--- config.mk ---
export PLATFORM = ihp-sg13g2
export DESIGN_NAME = ctrl_pipe
export DESIGN_NICKNAME = d
export VERILOG_FILES = /design/src/rtl/ctrl_pipe.sv
export SDC_FILE = /design/constraint.sdc
export NUM_CORES = 1
export LEC_CHECK = 0
export ABC_AREA = 0
export BUFFER_PORTS_ARGS = -buffer_cell sg13g2_buf_2
export CAP_MARGIN = 20
export CORE_MARGIN = 22
export CORE_UTILIZATION = 45
export DETAILED_ROUTE_END_ITERATION = 6
export HOLD_SLACK_MARGIN = 0.1
export PLACE_DENSITY = 0.86
export RECOVER_POWER = 100
export SLEW_MARGIN = 20
export SYNTH_ARGS = -nofsm -noshare
export SYNTH_HDL_FRONTEND = slang
export SYNTH_SLANG_ARGS = --single-unit
--- constraint.sdc ---
create_clock -name clk -period 1.2 [get_ports clk]
set_input_delay 0.06 -clock clk [delete_from_list [all_inputs] [get_ports clk]]
set_output_delay 0.06 -clock clk [all_outputs]
set_load 0.01 [all_outputs]
--- src/rtl/ctrl_pipe.sv ---
// ctrl_pipe: control-path decoder and ID/EX, EX/MEM, MEM/WB control pipeline
// for a five-stage RISC-V style core. It resolves branches and jumps in EX,
// inserts bubbles on stall or flush, and counts them in a saturating counter.
// Optional feature: define CTRL_PIPE_MUL_EN to decode R-type MUL
// (fn7=0000001, fn3=000). Without it, that encoding decodes as a NOP.
module ctrl_pipe #(
  parameter int D_WIDTH = 32,
  parameter int CNT_W   = 16
) (
  input  logic               clk,
  input  logic               rst_n,
  input  logic [D_WIDTH-1:0] Instr_D,
  input  logic               Stall_D,
  input  logic               Zero_E,
  input  logic               LT_E,
  input  logic               LTU_E,
  output logic [2:0]         ImmSrc_D,
  output logic [3:0]         ALUControl_E,
  output logic               ALUSrc_E,
  output logic               JALRctrl_E,
  output logic               PCSrc_E,
  output logic               Flush_D,
  output logic               MemWrite_M,
  output logic               RegWrite_M,
  output logic [1:0]         ResultSrc_M,
  output logic               RegWrite_W,
  output logic [1:0]         ResultSrc_W,
  output logic [CNT_W-1:0]   BubbleCnt
);

  localparam logic [6:0] OP_R      = 7'b0110011;
  localparam logic [6:0] OP_I      = 7'b0010011;
  localparam logic [6:0] OP_LOAD   = 7'b0000011;
  localparam logic [6:0] OP_STORE  = 7'b0100011;
  localparam logic [6:0] OP_BRANCH = 7'b1100011;
  localparam logic [6:0] OP_JAL    = 7'b1101111;
  localparam logic [6:0] OP_JALR   = 7'b1100111;
  localparam logic [6:0] OP_LUI    = 7'b0110111;

  typedef enum logic [3:0] {
    ALU_ADD = 4'b0000, ALU_SUB = 4'b0001, ALU_AND = 4'b0010,
    ALU_OR  = 4'b0011, ALU_XOR = 4'b0100, ALU_SLT = 4'b0101,
    ALU_SLL = 4'b0110, ALU_SRL = 4'b0111, ALU_MUL = 4'b1000
  } alu_e;

  typedef enum logic [2:0] {
    IMM_I = 3'b000, IMM_S = 3'b001, IMM_B = 3'b010, IMM_J = 3'b011, IMM_U = 3'b100
  } imm_e;

  typedef enum logic [1:0] {
    RES_ALU = 2'b00, RES_MEM = 2'b01, RES_PC4 = 2'b10, RES_IMM = 2'b11
  } res_e;

  // Control bundle carried through ID/EX. All-zero is a bubble (NOP).
  typedef struct packed {
    logic       reg_write;
    res_e       result_src;
    logic       mem_write;
    logic       branch;
    logic       jump;
    logic       jalr;
    logic       alu_src;
    alu_e       alu_control;
    logic [2:0] fn3;
  } ctrl_t;

  logic [6:0] opcode;
  logic [2:0] fn3;
  logic [6:0] fn7;
  logic       is_mul;
  alu_e       alu_arith;
  imm_e       imm_src;
  ctrl_t      dec;
  ctrl_t      id_ex;
  logic       cond;
  logic       bubble;

  assign opcode = Instr_D[6:0];
  assign fn3    = Instr_D[14:12];
  assign fn7    = Instr_D[31:25];
  assign is_mul = (fn7 == 7'b0000001) && (fn3 == 3'b000);

  // Register-address and immediate bits are irrelevant to control decode.
  logic unused_instr;
  if (D_WIDTH > 32) begin : g_wide
    assign unused_instr = ^{Instr_D[D_WIDTH-1:32], Instr_D[24:15], Instr_D[11:7]};
  end else begin : g_narrow
    assign unused_instr = ^{Instr_D[24:15], Instr_D[11:7]};
  end

  // ALU operation shared by R-type and I-ALU; SUB only for R-type with fn7[5].
  always_comb begin
    // NOTE: every combinational output gets a default first so no path leaves
    // it unassigned, which would otherwise infer a latch.
    alu_arith = ALU_ADD;
    case (fn3)
      3'b000:  alu_arith = (opcode == OP_R && fn7[5]) ? ALU_SUB : ALU_ADD;
      3'b111:  alu_arith = ALU_AND;
      3'b110:  alu_arith = ALU_OR;
      3'b100:  alu_arith = ALU_XOR;
      3'b010:  alu_arith = ALU_SLT;
      3'b001:  alu_arith = ALU_SLL;
      3'b101:  alu_arith = ALU_SRL;
      default: alu_arith = ALU_ADD;
    endcase
  end

  // Main decoder: opcode to control bundle and immediate type.
  always_comb begin
    dec     = '0;
    imm_src = IMM_I;
    case (opcode)
      OP_R: begin
        if (is_mul) begin
`ifdef CTRL_PIPE_MUL_EN
          dec.reg_write   = 1'b1;
          dec.alu_control = ALU_MUL;
`else
          dec = '0;
`endif
        end else begin
          dec.reg_write   = 1'b1;
          dec.alu_control = alu_arith;
        end
      end
      OP_I: begin
        dec.reg_write   = 1'b1;
        dec.alu_src     = 1'b1;
        dec.alu_control = alu_arith;
      end
      OP_LOAD: begin
        dec.reg_write  = 1'b1;
        dec.result_src = RES_MEM;
        dec.alu_src    = 1'b1;
      end
      OP_STORE: begin
        dec.mem_write = 1'b1;
        dec.alu_src   = 1'b1;
        imm_src       = IMM_S;
      end
      OP_BRANCH: begin
        dec.branch      = 1'b1;
        dec.alu_control = ALU_SUB;
        dec.fn3         = fn3;
        imm_src         = IMM_B;
      end
      OP_JAL: begin
        dec.jump       = 1'b1;
        dec.reg_write  = 1'b1;
        dec.result_src = RES_PC4;
        imm_src        = IMM_J;
      end
      OP_JALR: begin
        dec.jalr       = 1'b1;
        dec.reg_write  = 1'b1;
        dec.result_src = RES_PC4;
        dec.alu_src    = 1'b1;
      end
      OP_LUI: begin
        dec.reg_write  = 1'b1;
        dec.result_src = RES_IMM;
        dec.alu_src    = 1'b1;
        imm_src        = IMM_U;
      end
      default: dec = '0;
    endcase
  end

  assign ImmSrc_D = imm_src;

  // Branch condition from the registered fn3 and the EX-stage ALU flags.
  always_comb begin
    cond = 1'b0;
    case (id_ex.fn3)
      3'b000:  cond = Zero_E;
      3'b001:  cond = ~Zero_E;
      3'b100:  cond = LT_E;
      3'b101:  cond = ~LT_E;
      3'b110:  cond = LTU_E;
      3'b111:  cond = ~LTU_E;
      default: cond = 1'b0;
    endcase
  end

  assign PCSrc_E      = (id_ex.branch & cond) | id_ex.jump | id_ex.jalr;
  assign Flush_D      = PCSrc_E;
  assign JALRctrl_E   = id_ex.jalr;
  assign ALUSrc_E     = id_ex.alu_src;
  assign ALUControl_E = id_ex.alu_control;

  // A stall and a flush in the same cycle still make a single bubble.
  assign bubble = Stall_D | PCSrc_E;

  // ID/EX register: load the decoded bundle, or a bubble on stall/flush.
  always_ff @(posedge clk or negedge rst_n) begin
    // NOTE: sequential state uses non-blocking assignments so every register
    // samples pre-edge values regardless of statement order.
    if (!rst_n) begin
      id_ex <= '0;
    end else if (bubble) begin
      id_ex <= '0;
    end else begin
      id_ex <= dec;
    end
  end

  // EX/MEM and MEM/WB never stall; bubbles flow through as NOPs.
  always_ff @(posedge clk or negedge rst_n) begin
    if (!rst_n) begin
      RegWrite_M  <= 1'b0;
      MemWrite_M  <= 1'b0;
      ResultSrc_M <= 2'b00;
      RegWrite_W  <= 1'b0;
      ResultSrc_W <= 2'b00;
    end else begin
      RegWrite_M  <= id_ex.reg_write;
      MemWrite_M  <= id_ex.mem_write;
      ResultSrc_M <= id_ex.result_src;
      RegWrite_W  <= RegWrite_M;
      ResultSrc_W <= ResultSrc_M;
    end
  end

  // Saturating count of inserted bubbles.
  always_ff @(posedge clk or negedge rst_n) begin
    if (!rst_n) begin
      BubbleCnt <= '0;
    end else if (bubble && (BubbleCnt != '1)) begin
      BubbleCnt <= BubbleCnt + CNT_W'(1);
    end
  end

endmodule
After elaboration in Yosys (flattened, before gate mapping)
Index checks and enable logic that the tools add are counted.
W data, S select, Z words.
{ "word_totals": {"ff_bits": 38, "input_bits": 38, "wordCells": 68} }
{ "op_classes": {"add_sub_neg": 1, "eq_ne": 21, "muxes": 16, "n_bitwise": 7, "reduce_logical": 8} }
{ "ops": {"columns": ["cell", "n"], "rows": [
  ["$eq A3 B3 Y1 const B", 8],
  ["$eq A7 B6 Y1 const B", 3],
  ["$eq A7 B7 Y1 const B", 3],
  ["$pmux W3 S7", 1],
  ["$add A16 B1 Y16 const B", 1],
  ["$ne A16 B16 Y1 const B", 1],
  ["$mux W15", 1],
  ["$pmux W3 S4", 1],
  ["$pmux W4 S3", 1],
  ["$reduce_or A5 Y1", 2],
  ["$eq A7 B1 Y1 const B", 1],
  ["$eq A7 B2 Y1 const B", 1],
  ["$eq A7 B5 Y1 const B", 1],
  ["$mux W1", 7],
  ["$eq A3 B1 Y1 const B", 2],
  ["$logic_not A3 Y1", 2],
  ["$pmux W1 S6", 1],
  ["$pmux W2 S3", 1],
  ["$mux W4", 1],
  ["$eq A3 B2 Y1 const B", 1],
  ["$logic_and A1 B1 Y1", 3],
  ["$mux W3", 1],
  ["$not A1 Y1", 3],
  ["$or A1 B1 Y1", 3],
  ["3 further kinds", 3]
]} }

Longest topological paths before layout
Gate-level depths: netlist of run 1.
{ "depth": {"depth_word": 7, "mapped_depth": 7, "mapped_depth_nobuf": 5} }

Least setup slack after synthesis of run 1
No wires, ideal clock.
{ "synth_timing": {"path_type": "flip-flop to flip-flop", "start": "register BubbleCnt[2]", "end": "register BubbleCnt[3]", "setup_ns": 0.124, "arrival_ns": 1.016, "slack_ns": 0.060, "path_stages_with_launch": 8, "period_less_slack_ns": 1.140, "path_cell_list": "dfrbpq_1 -> and4_1 -> buf_1 -> and4_1 -> buf_2 -> nand2b_2 -> and4_1 -> xor2_1"} }
{ "synth_via": {"elab_chain_cells": 2} }
{ "synth_rtl": {"columns": ["element", "line_no", "source"], "rows": [
  ["start: declaration", "28", "output logic [CNT_W-1:0] BubbleCnt"],
  ["start signal: assignment", "229", "BubbleCnt <= BubbleCnt + CNT_W'(1);"],
  ["branches (longest 2 deep; another with $add A16 B1 Y16)", null, null]
]} }
Parallel ways; which one is timed is not known.
A chain may end at the register's enable or synchronous reset.

Worst setup path after layout of run 1
{ "layout_timing": {"start": "register id_ex[1] in the netlist's numbering", "end": "register BubbleCnt[3]"} }
{ "layout_via": {"elab_chain_cells": 7} }
{ "layout_rtl": {"columns": ["element", "line_no", "source"], "rows": [
  ["start: declaration", "74", "ctrl_t id_ex;"],
  ["start signal: assignment", "199", "id_ex <= '0;"],
  ["start signal: assignment", "201", "id_ex <= '0;"],
  ["start signal: assignment", "203", "id_ex <= dec;"],
  ["$eq A3 B3 Y1, or another cell as far along", "174", "case (id_ex.fn3)"],
  ["$pmux W1 S6 (*)", "174", null],
  ["$and A1 B1 Y1 (*)", "185", "assign PCSrc_E = (id_ex.branch & cond) | id_ex.jump | id_ex.jalr;"],
  ["$or A1 B1 Y1 (*) (2 in a row)", "185", null],
  ["$or A1 B1 Y1 (*)", "192", "assign bubble = Stall_D | PCSrc_E;"],
  ["$logic_and A1 B1 Y1 (*)", "228", "end else if (bubble && (BubbleCnt != '1)) begin"]
]} }
Mark *: on every way between the ends. The rest lies on a longest branch, timed or not.

==> results of run 1 <==
-- layout make-up --
| cell class | count | area [um^2] |
|---|---|---|
| clock buffers | 9 | 131 |
| fillers | 333 | 2500 |
| inverters | 4 | 21.8 |
| repair buffers | 89 | 869 |
| tie cells | 1 | 7.26 |
| multi-input cells | 112 | 1240 |
| flip-flops and latches | 37 | 1810 |
| clock inverters | 3 | 16.3 |
-- worst max-delay path: cells and delay by family (launching register included) --
| family | cells | cell delay, ns |
|---|---|---|
| flops | 1 | 0.19 |
| mux | 2 | 0.32 |
| buf+inv | 2 | 0.20 |
| simple gates | 2 | 0.22 |
| xor+xnor | 1 | 0.09 |
-- cells by family after synthesis --
kind of cell | share of synthesized area
simple gates | 0.258
flops | 0.578
compound gates | 0.0451
buf+inv | 0.0336
xor+xnor | 0.0602
mux | 0.0231
other cells | 0.00231
-- through the flow --
| stage | cell area (um^2) | setup WS (ns) | setup TNS [ns] | std cells |
|---|---|---|---|---|
| after floorplan | 3140 | 0.0603 | 0 | 165 |
| after global placement | 3710 | 0.0557 | 0 | 226 |
| after detailed placement | 3710 | 0.0250 | 0 | 226 |
| after CTS | 4050 | 0.00906 | 0 | 250 |
| after global routing | 4100 | -0.0274 | -0.152 | 255 |
| final | 4100 | 0.0548 | 0 | 255 |
-- cell usage after synthesis, drive strengths merged --
master	instances
a21o	1
a21oi	9
a22oi	1
and2	9
and3	5
and4	8
buf	11
dfrbpq	37
inv	4
mux2	4
nand2	5
nand2b	4
nand3	11
nand3b	2
nand4	9
nor2	11
nor2b	4
nor3	8
nor4	3
o21ai	4
or3	1
tielo	1
xnor2	5
xor2	8
-- layer usage --
metal,up-vias,GRT usage,share of wire
Metal4,0,0,0.013
Metal3,21,0.0764,0.40
Metal2,647,0.153,0.58
Metal1,784,-,-
Metal5,-,0,0
-- final timing paths --
kind | startpoint | end | slack (ns)
setup / recovery | id_ex[1] | BubbleCnt[3] | 0.05
hold / removal | Instr_D[5] | id_ex[11] | 0.12
setup reg to reg | id_ex[1] | BubbleCnt[3] | 0.05
hold reg to reg | id_ex[13] | ResultSrc_M[1] | 0.20
max in group asynchronous | rst_n | BubbleCnt[1] | 0.32
min in group asynchronous | rst_n | id_ex[14] | 0.52
-- sequential cells by signal, summed over array words and instances, names as in the netlist --
register	flops
JALRctrl_E	1
MemWrite_M	1
RegWrite_M	1
id_ex	9
RegWrite_W	1
BubbleCnt	16
ALUSrc_E	1
ALUControl_E	3
ResultSrc_M	2
ResultSrc_W	2
-- power groups by stage --
stage / clock network, mW / logic, mW / registers (mW)
after floorplan: 0 / 0.135 / 1.94
after global placement: 0 / 0.367 / 1.92
after detailed placement: 0 / 0.369 / 1.92
after CTS: 0.559 / 0.393 / 1.90
after global routing: 0.610 / 0.409 / 1.91
final: 0.543 / 0.369 / 1.90
-- timing repair --
action / in CTS / in global routing
endpoints found under the hold margin: 14 / 0
gates resized for setup: 0 / 10
setup buffers: 0 / 5
setup endpoints to repair: 0 / 19
hold buffers: 12 / 0
==> flow_summary.ini, run 1 <==
[global_routing]
grt_pass1_wl_mm = 9.49
overflow = 0
grtUsageTotal = 0.0548
grt_max_degree = 9
antenna_found_initial = 0
grt_pass1_vias = 1482

[logic_synthesis]
synthTopCellsByArea = dfrbpq_1 (58%), and4_1 (3.7%), xor2_1 (3.7%), nand3_1 (3.2%), nand4_1 (3.1%)
yosys.area.top_type_share = 0.578
synth.largest_area_cell = dfrbpq_1
syn_area_mm2 = 0.00314
syn-num-nets = 203
avgSynthCellArea_um2 = 19.0
ys_ff_latch = 37
ys_seq_area_frac = 0.578
synthCells = 165
synth.distinct_cells = 27
yosysWarnings = 1

[placed_design]
portBuffers = 55
hpwl_mm = 4.74
gp_congestion = 0.540

[min_path]
hold_class = in2reg
min_path_cells = 3

[finish]
layout_common_cells = buf_1 (48), dfrbpq_1 (36), buf_2 (25)
final_net_count = 292
area_delta_synth_final_pct = 30.6
layout-drive-gt1-share = 0.184
final_util = 0.621
antennaDiodeCount = 0
final_common_cell = buf_1

[status]
status = finished clean

[clock_tree]
cts_tree = done
clock_latency_ns = 0.22
clkSlewWorstSetupHoldPaths_ns = 0.04
cts_buffer_depth = 2
h-tree-depth = 3
clockRootBuffer = buf_4
clock_sinks = 37
cts_buffers = 9

[floorplanning]
taps = 0
fp.dieW_um = 127
core_mm2 = 0.00659
num_io_pins = 72
num_rows = 21
die_h_um = 127
initial_core_util = 0.476
dieArea_mm2 = 0.0162

[timing]
period_needed_ns = 1.15
hold_viol_final = 0
rsz0062_at_grt = true
setup-violations-final = 0
drv_fanout = 0
clock_skew_ns = 0.00765
fmax_mhz = 873
fin_crit_sh = 0.954
worstMarginPinSlew_ns = 0.221
slew_headroom = 0.912
drv_slew = 0
fin_hold_ws_ns = 0.117

[flow_run]
cap_violations = 0

[critical_path]
cp.arrival_ns = 1.24
crit_slowest_cell = dfrbpq_2
cp-end-kind = flip-flop
cp.required_ns = 1.30
cp_cell_sequence = mux2_1 -> mux2_1 -> nand3_1 -> buf_8 -> buf_4 -> and4_1 -> xor2_1
rr_worst_depth = 7
path_class = reg2reg
crit_path_max_incr_delay_ns = 0.19
crit_top_cell = mux2_1
start_kind = flip-flop
worstPathMaxFanout = 7

[drt]
ant_nets = 0
drt_wl_total_mm = 6.17
wl_metal3_mm = 2.49
drt-metal2-wl_mm = 3.60
via_count = 1452
drt_iter0_markers = 95
drc = 0
drt-pass1-iter-count = 4
vias_per_cell = 5.69
wl_metal4_um = 83
wire_per_inst_um = 24.2

[power_and_ir_drop]
p_leak_nw = 182
vdd_drop_max_uv = 4700
p_total_mw = 2.82
seq_power_share = 0.676
internal_power_mw = 2.29
power_switching_share = 0.186
power_density_mw_per_mm2 = 687
switchingPower_mw = 0.522
p_clk_frac = 0.193
comb_power_share = 0.131
(Power assumes the default switching activity.)
==> run 2, diff against run 1 <==
- CELL_PAD_IN_SITES_DETAIL_PLACEMENT: unset -> 1
- CELL_PAD_IN_SITES_GLOBAL_PLACEMENT: unset -> 2
- CORE_UTILIZATION: 45 -> 32
- PLACE_DENSITY: 0.86 -> 0.93
==> flow_summary.ini, run 2 (synthesis results as in run 1) <==
[global_routing]
grtUsageTotal = 0.0498
grt_max_degree = 9
grt_pass1_vias = 1553
antenna_found_initial = 0
overflow = 0
grt_pass1_wl_mm = 10.7

[clock_tree]
cts_buffers = 9
cts_tree = done
clkSlewWorstSetupHoldPaths_ns = 0.04
cts_buffer_depth = 2
clock_latency_ns = 0.22
h-tree-depth = 3
clock_sinks = 37
clockRootBuffer = buf_4

[drt]
drc = 0
drt_wl_total_mm = 7.07
drt-pass1-iter-count = 4
ant_nets = 0
wire_per_inst_um = 27.7
drt_iter0_markers = 95
via_count = 1475
vias_per_cell = 5.78

[placed_design]
dpl.cell_count = 228
gp_congestion = 0.518
portBuffers = 55
hpwl_mm = 5.50

[power_and_ir_drop]
power_density_mw_per_mm2 = 701
p_leak_nw = 348
vdd_drop_max_uv = 5660

[timing]
hold_viol_final = 0
fin_crit_sh = 0.950
fin_hold_ws_ns = 0.140
drv_fanout = 0
fmax_mhz = 877
period_needed_ns = 1.14
clock_skew_ns = 0.00417
drv_slew = 0
slew_headroom = 0.911
worstMarginPinSlew_ns = 0.222
setup-violations-final = 0

[floorplanning]
taps = 0
core_mm2 = 0.00972
num_rows = 26
initial_core_util = 0.323
die_h_um = 143
dieArea_mm2 = 0.0204
num_io_pins = 72
fp.dieW_um = 143

[finish]
final_common_cell = buf_1
antennaDiodeCount = 0
n_fill_cell = 696
final_net_count = 292
layout_common_cells = buf_1 (48), dfrbpq_1 (36), buf_2 (27)
stdcell_count = 255
area_delta_synth_final_pct = 29.3
largest_register_ffs = 16
regMostFlops = BubbleCnt
layout-drive-gt1-share = 0.176

[critical_path]
rr_worst_depth = 7
r2r_slack_ns = 0.06
path_class = reg2reg
rr_endpoint = BubbleCnt[7]
start_kind = flip-flop
worstPathMaxFanout = 6
r2r_start = id_ex[1]
cp.required_ns = 1.30
cp.arrival_ns = 1.24
cp-end-kind = flip-flop

[min_path]
min_path_cells = 4
hold_class = in2reg
min_to = id_ex[14]
hp-start = Instr_D[25]

[flow_run]
cap_violations = 0

[status]
status = finished clean
-- run 2: worst max path at each step --
stage               cells past startpoint      endpoint    startpoint  slack [ns]
finish                                  7  BubbleCnt[7]      id_ex[1]        0.06
detailed placement                      6      id_ex[1]      id_ex[1]        0.04
floorplan                               7  BubbleCnt[3]  BubbleCnt[2]        0.06
global placement                        6      id_ex[1]      id_ex[1]        0.05
global route                            6      id_ex[0]      id_ex[1]      -0.006
CTS                                     6      id_ex[1]      id_ex[1]        0.02
-- run 2: worst max-delay path: stages (launching register included) --
cell and delay (ns):
dfrbpq_2 0.19, mux2_1 0.16, mux2_1 0.16, nand3_1 0.11
buf_8 0.12, buf_8 0.08, and3_1 0.11, xor2_1 0.10
-- run 2: report_power, final --
part	switching, mW	internal [mW]
Sequential	0.0704	1.83
Clock	0.265	0.282
Combinational	0.209	0.190
-- run 2: final cells by class --
cell class	instances	area [um^2]	area share
multi-input combinational	112	1220	0.301
clock buffer	9	131	0.0322
timing repair buffer	89	844	0.208
sequential	37	1810	0.448
tie	1	7.26	0.00179
inverter	4	21.8	0.00537
clock inverter	3	16.3	0.00403
-- run 2: metrics by stage --
stage / instance area [um^2] / utilization / TNS, ns / power, mW / setup WS (ns)
6_report: 4050 / 0.417 / 0 / 2.84 / 0.0602
4_1_cts: 4060 / 0.418 / 0 / 2.89 / 0.0214
2_1_floorplan: 3140 / - / 0 / 2.08 / 0.0603
5_1_grt: 4050 / 0.417 / -0.0118 / 2.96 / -0.00588
3_5_place_dp: 3740 / 0.385 / 0 / 2.32 / 0.0351
3_3_place_gp: 3740 / 0.385 / 0 / 2.29 / 0.0549
-- run 2: layer usage --
layer / track usage / vias to the layer above / wire (um)
Metal5: 0 / - / 0
Metal4: 0 / 0 / 49
Metal3: 0.0627 / 14 / 2650
Metal2: 0.148 / 672 / 4370
Metal1: - / 789 / -
-- run 2: repair_timing --
action | in CTS | in global routing
endpoints found under the hold margin | 12 | 0
hold buffers | 11 | 0
endpoints found under the setup margin | 0 | 13
setup buffers | 0 | 4
resized for setup | 0 | 4
==> run 3, diff against run 2 <==
- CORE_UTILIZATION: 32 -> 33
- CTS_BUF_LIST: unset -> sg13g2_buf_8
- PLACE_DENSITY: 0.93 -> 0.95
==> flow_summary.ini, run 3 (synthesis results as in run 1) <==
[floorplanning]
core_mm2 = 0.00916
fp.dieW_um = 141
num_rows = 25
die_h_um = 141
dieArea_mm2 = 0.0200
taps = 0
initial_core_util = 0.342
num_io_pins = 72

[flow_run]
cap_violations = 0

[drt]
drt-pass1-iter-count = 4
wl_metal4_um = 12
wl_metal3_mm = 2.55
drt_wl_total_mm = 6.68
drt_iter0_markers = 76
drc = 0
via_count = 1419
vias_per_cell = 5.72
wire_per_inst_um = 26.9
ant_nets = 0
drt-metal2-wl_mm = 4.12

[global_routing]
grt_pass1_wl_mm = 9.99
overflow = 0
antenna_found_initial = 0
grt_max_degree = 9
grtUsageTotal = 0.0467
grt_pass1_vias = 1486

[power_and_ir_drop]
p_total_mw = 3.16
p_leak_nw = 322
power_density_mw_per_mm2 = 787
vdd_drop_max_uv = 3600

[placed_design]
hpwl_mm = 5.27
portBuffers = 55
gp_congestion = 0.517
pre_cts_ws_ns = 0.0520

[timing]
fin_crit_sh = 0.966
period_needed_ns = 1.16
drv_slew = 0
setup-violations-final = 0
clock_skew_ns = 0.00210
worstMarginPinSlew_ns = 0.229
slew_headroom = 0.909
rsz0062_at_grt = true
timing.final.ws_setup_ns = 0.0405
drv_fanout = 0
hold_viol_final = 0
fmax_mhz = 862

[critical_path]
cp.required_ns = 1.14
worstPathMaxFanout = 7
r2r_start = BubbleCnt[3]
rr_worst_depth = 5
cp-end-kind = primary output
rr_endpoint = BubbleCnt[3]
path_class = in2out
crit_path_start = Instr_D[3]
cp.arrival_ns = 1.10
start_kind = input pin
r2r_slack_ns = 0.06

[finish]
largest_register_ffs = 16
final_net_count = 285
layout_common_cells = buf_1 (52), dfrbpq_1 (37), buf_2 (23)
antennaDiodeCount = 0
regMostFlops = BubbleCnt
final_common_cell = buf_1
n_fill_cell = 647
layout-drive-gt1-share = 0.153
area_delta_synth_final_pct = 27.9

[min_path]
hold_class = in2reg
min_path_cells = 3
hp-start = Instr_D[4]
min_to = ALUControl_E[1]

[clock_tree]
clock_latency_ns = 0.17
clock_sinks = 37
h-tree-depth = 3
clockRootBuffer = buf_8
cts_buffer_depth = 2
cts_buffers = 9
cts_tree = done
clkSlewWorstSetupHoldPaths_ns = 0.02

[status]
status = finished clean
==> run 3: per-layer routing <==
| metal | track usage | part of all wire | up-vias |
|---|---|---|---|
| Metal3 | 0.0627 | 0.38 | 4 |
| Metal5 | 0 | 0 | - |
| Metal2 | 0.133 | 0.62 | 645 |
| Metal4 | 0 | 0.0018 | 0 |
| Metal1 | - | - | 770 |
==> run 3: cell type report <==
type | count | area, um^2 | area share
tie cells | 1 | 7.26 | 0.00181
flip-flops and latches | 37 | 1810 | 0.452
multi-input cells | 112 | 1220 | 0.304
clock buffers | 9 | 212 | 0.0529
clock inverters | 3 | 16.3 | 0.00407
inverters | 4 | 21.8 | 0.00543
repair buffers | 82 | 722 | 0.180
==> run 3: power breakdown <==
part           total [mW]  switching, mW  internal [mW]
sequential           1.89         0.0627           1.83
clock               0.873          0.316          0.557
combinational       0.391          0.213          0.177
total                3.16          0.592           2.56
==> run 3: stage by stage <==
stage               hold WS [ns]  setup TNS, ns   util  area (um^2)  instances
global placement           0.184              0  0.408         3740        228
CTS                        0.118              0  0.440         4030        244
detailed placement         0.186              0  0.408         3740        228
global route               0.132        -0.0493  0.438         4010        248
floorplan                  0.130              0      -         3140        165
finish                     0.118              0  0.438         4010        248
==> run 3: how the worst max path moves through the flow <==
stage,endpoint,slack [ns]
6_report,ImmSrc_D[2],0.04
3_5_place_dp,BubbleCnt[5],0.05
2_1_floorplan,BubbleCnt[3],0.06
3_3_place_gp,id_ex[1],0.05
4_1_cts,ImmSrc_D[2],0.04
5_1_grt,ImmSrc_D[0],-0.02
==> run 3: critical path: stages <==
cell and delay, ns:
dlygate4sd3_1 0.36, buf_2 0.12, or3_1 0.18, nor2_1 0.16
and2_1 0.13, buf_2 0.09
==> run 3: repair_timing <==
action                                  in CTS  in global routing
endpoints found under the setup margin       0                  9
resized for setup                            0                  1
hold buffers                                 4                  0
setup buffers                                0                  4
hold endpoints to repair                     4                  0
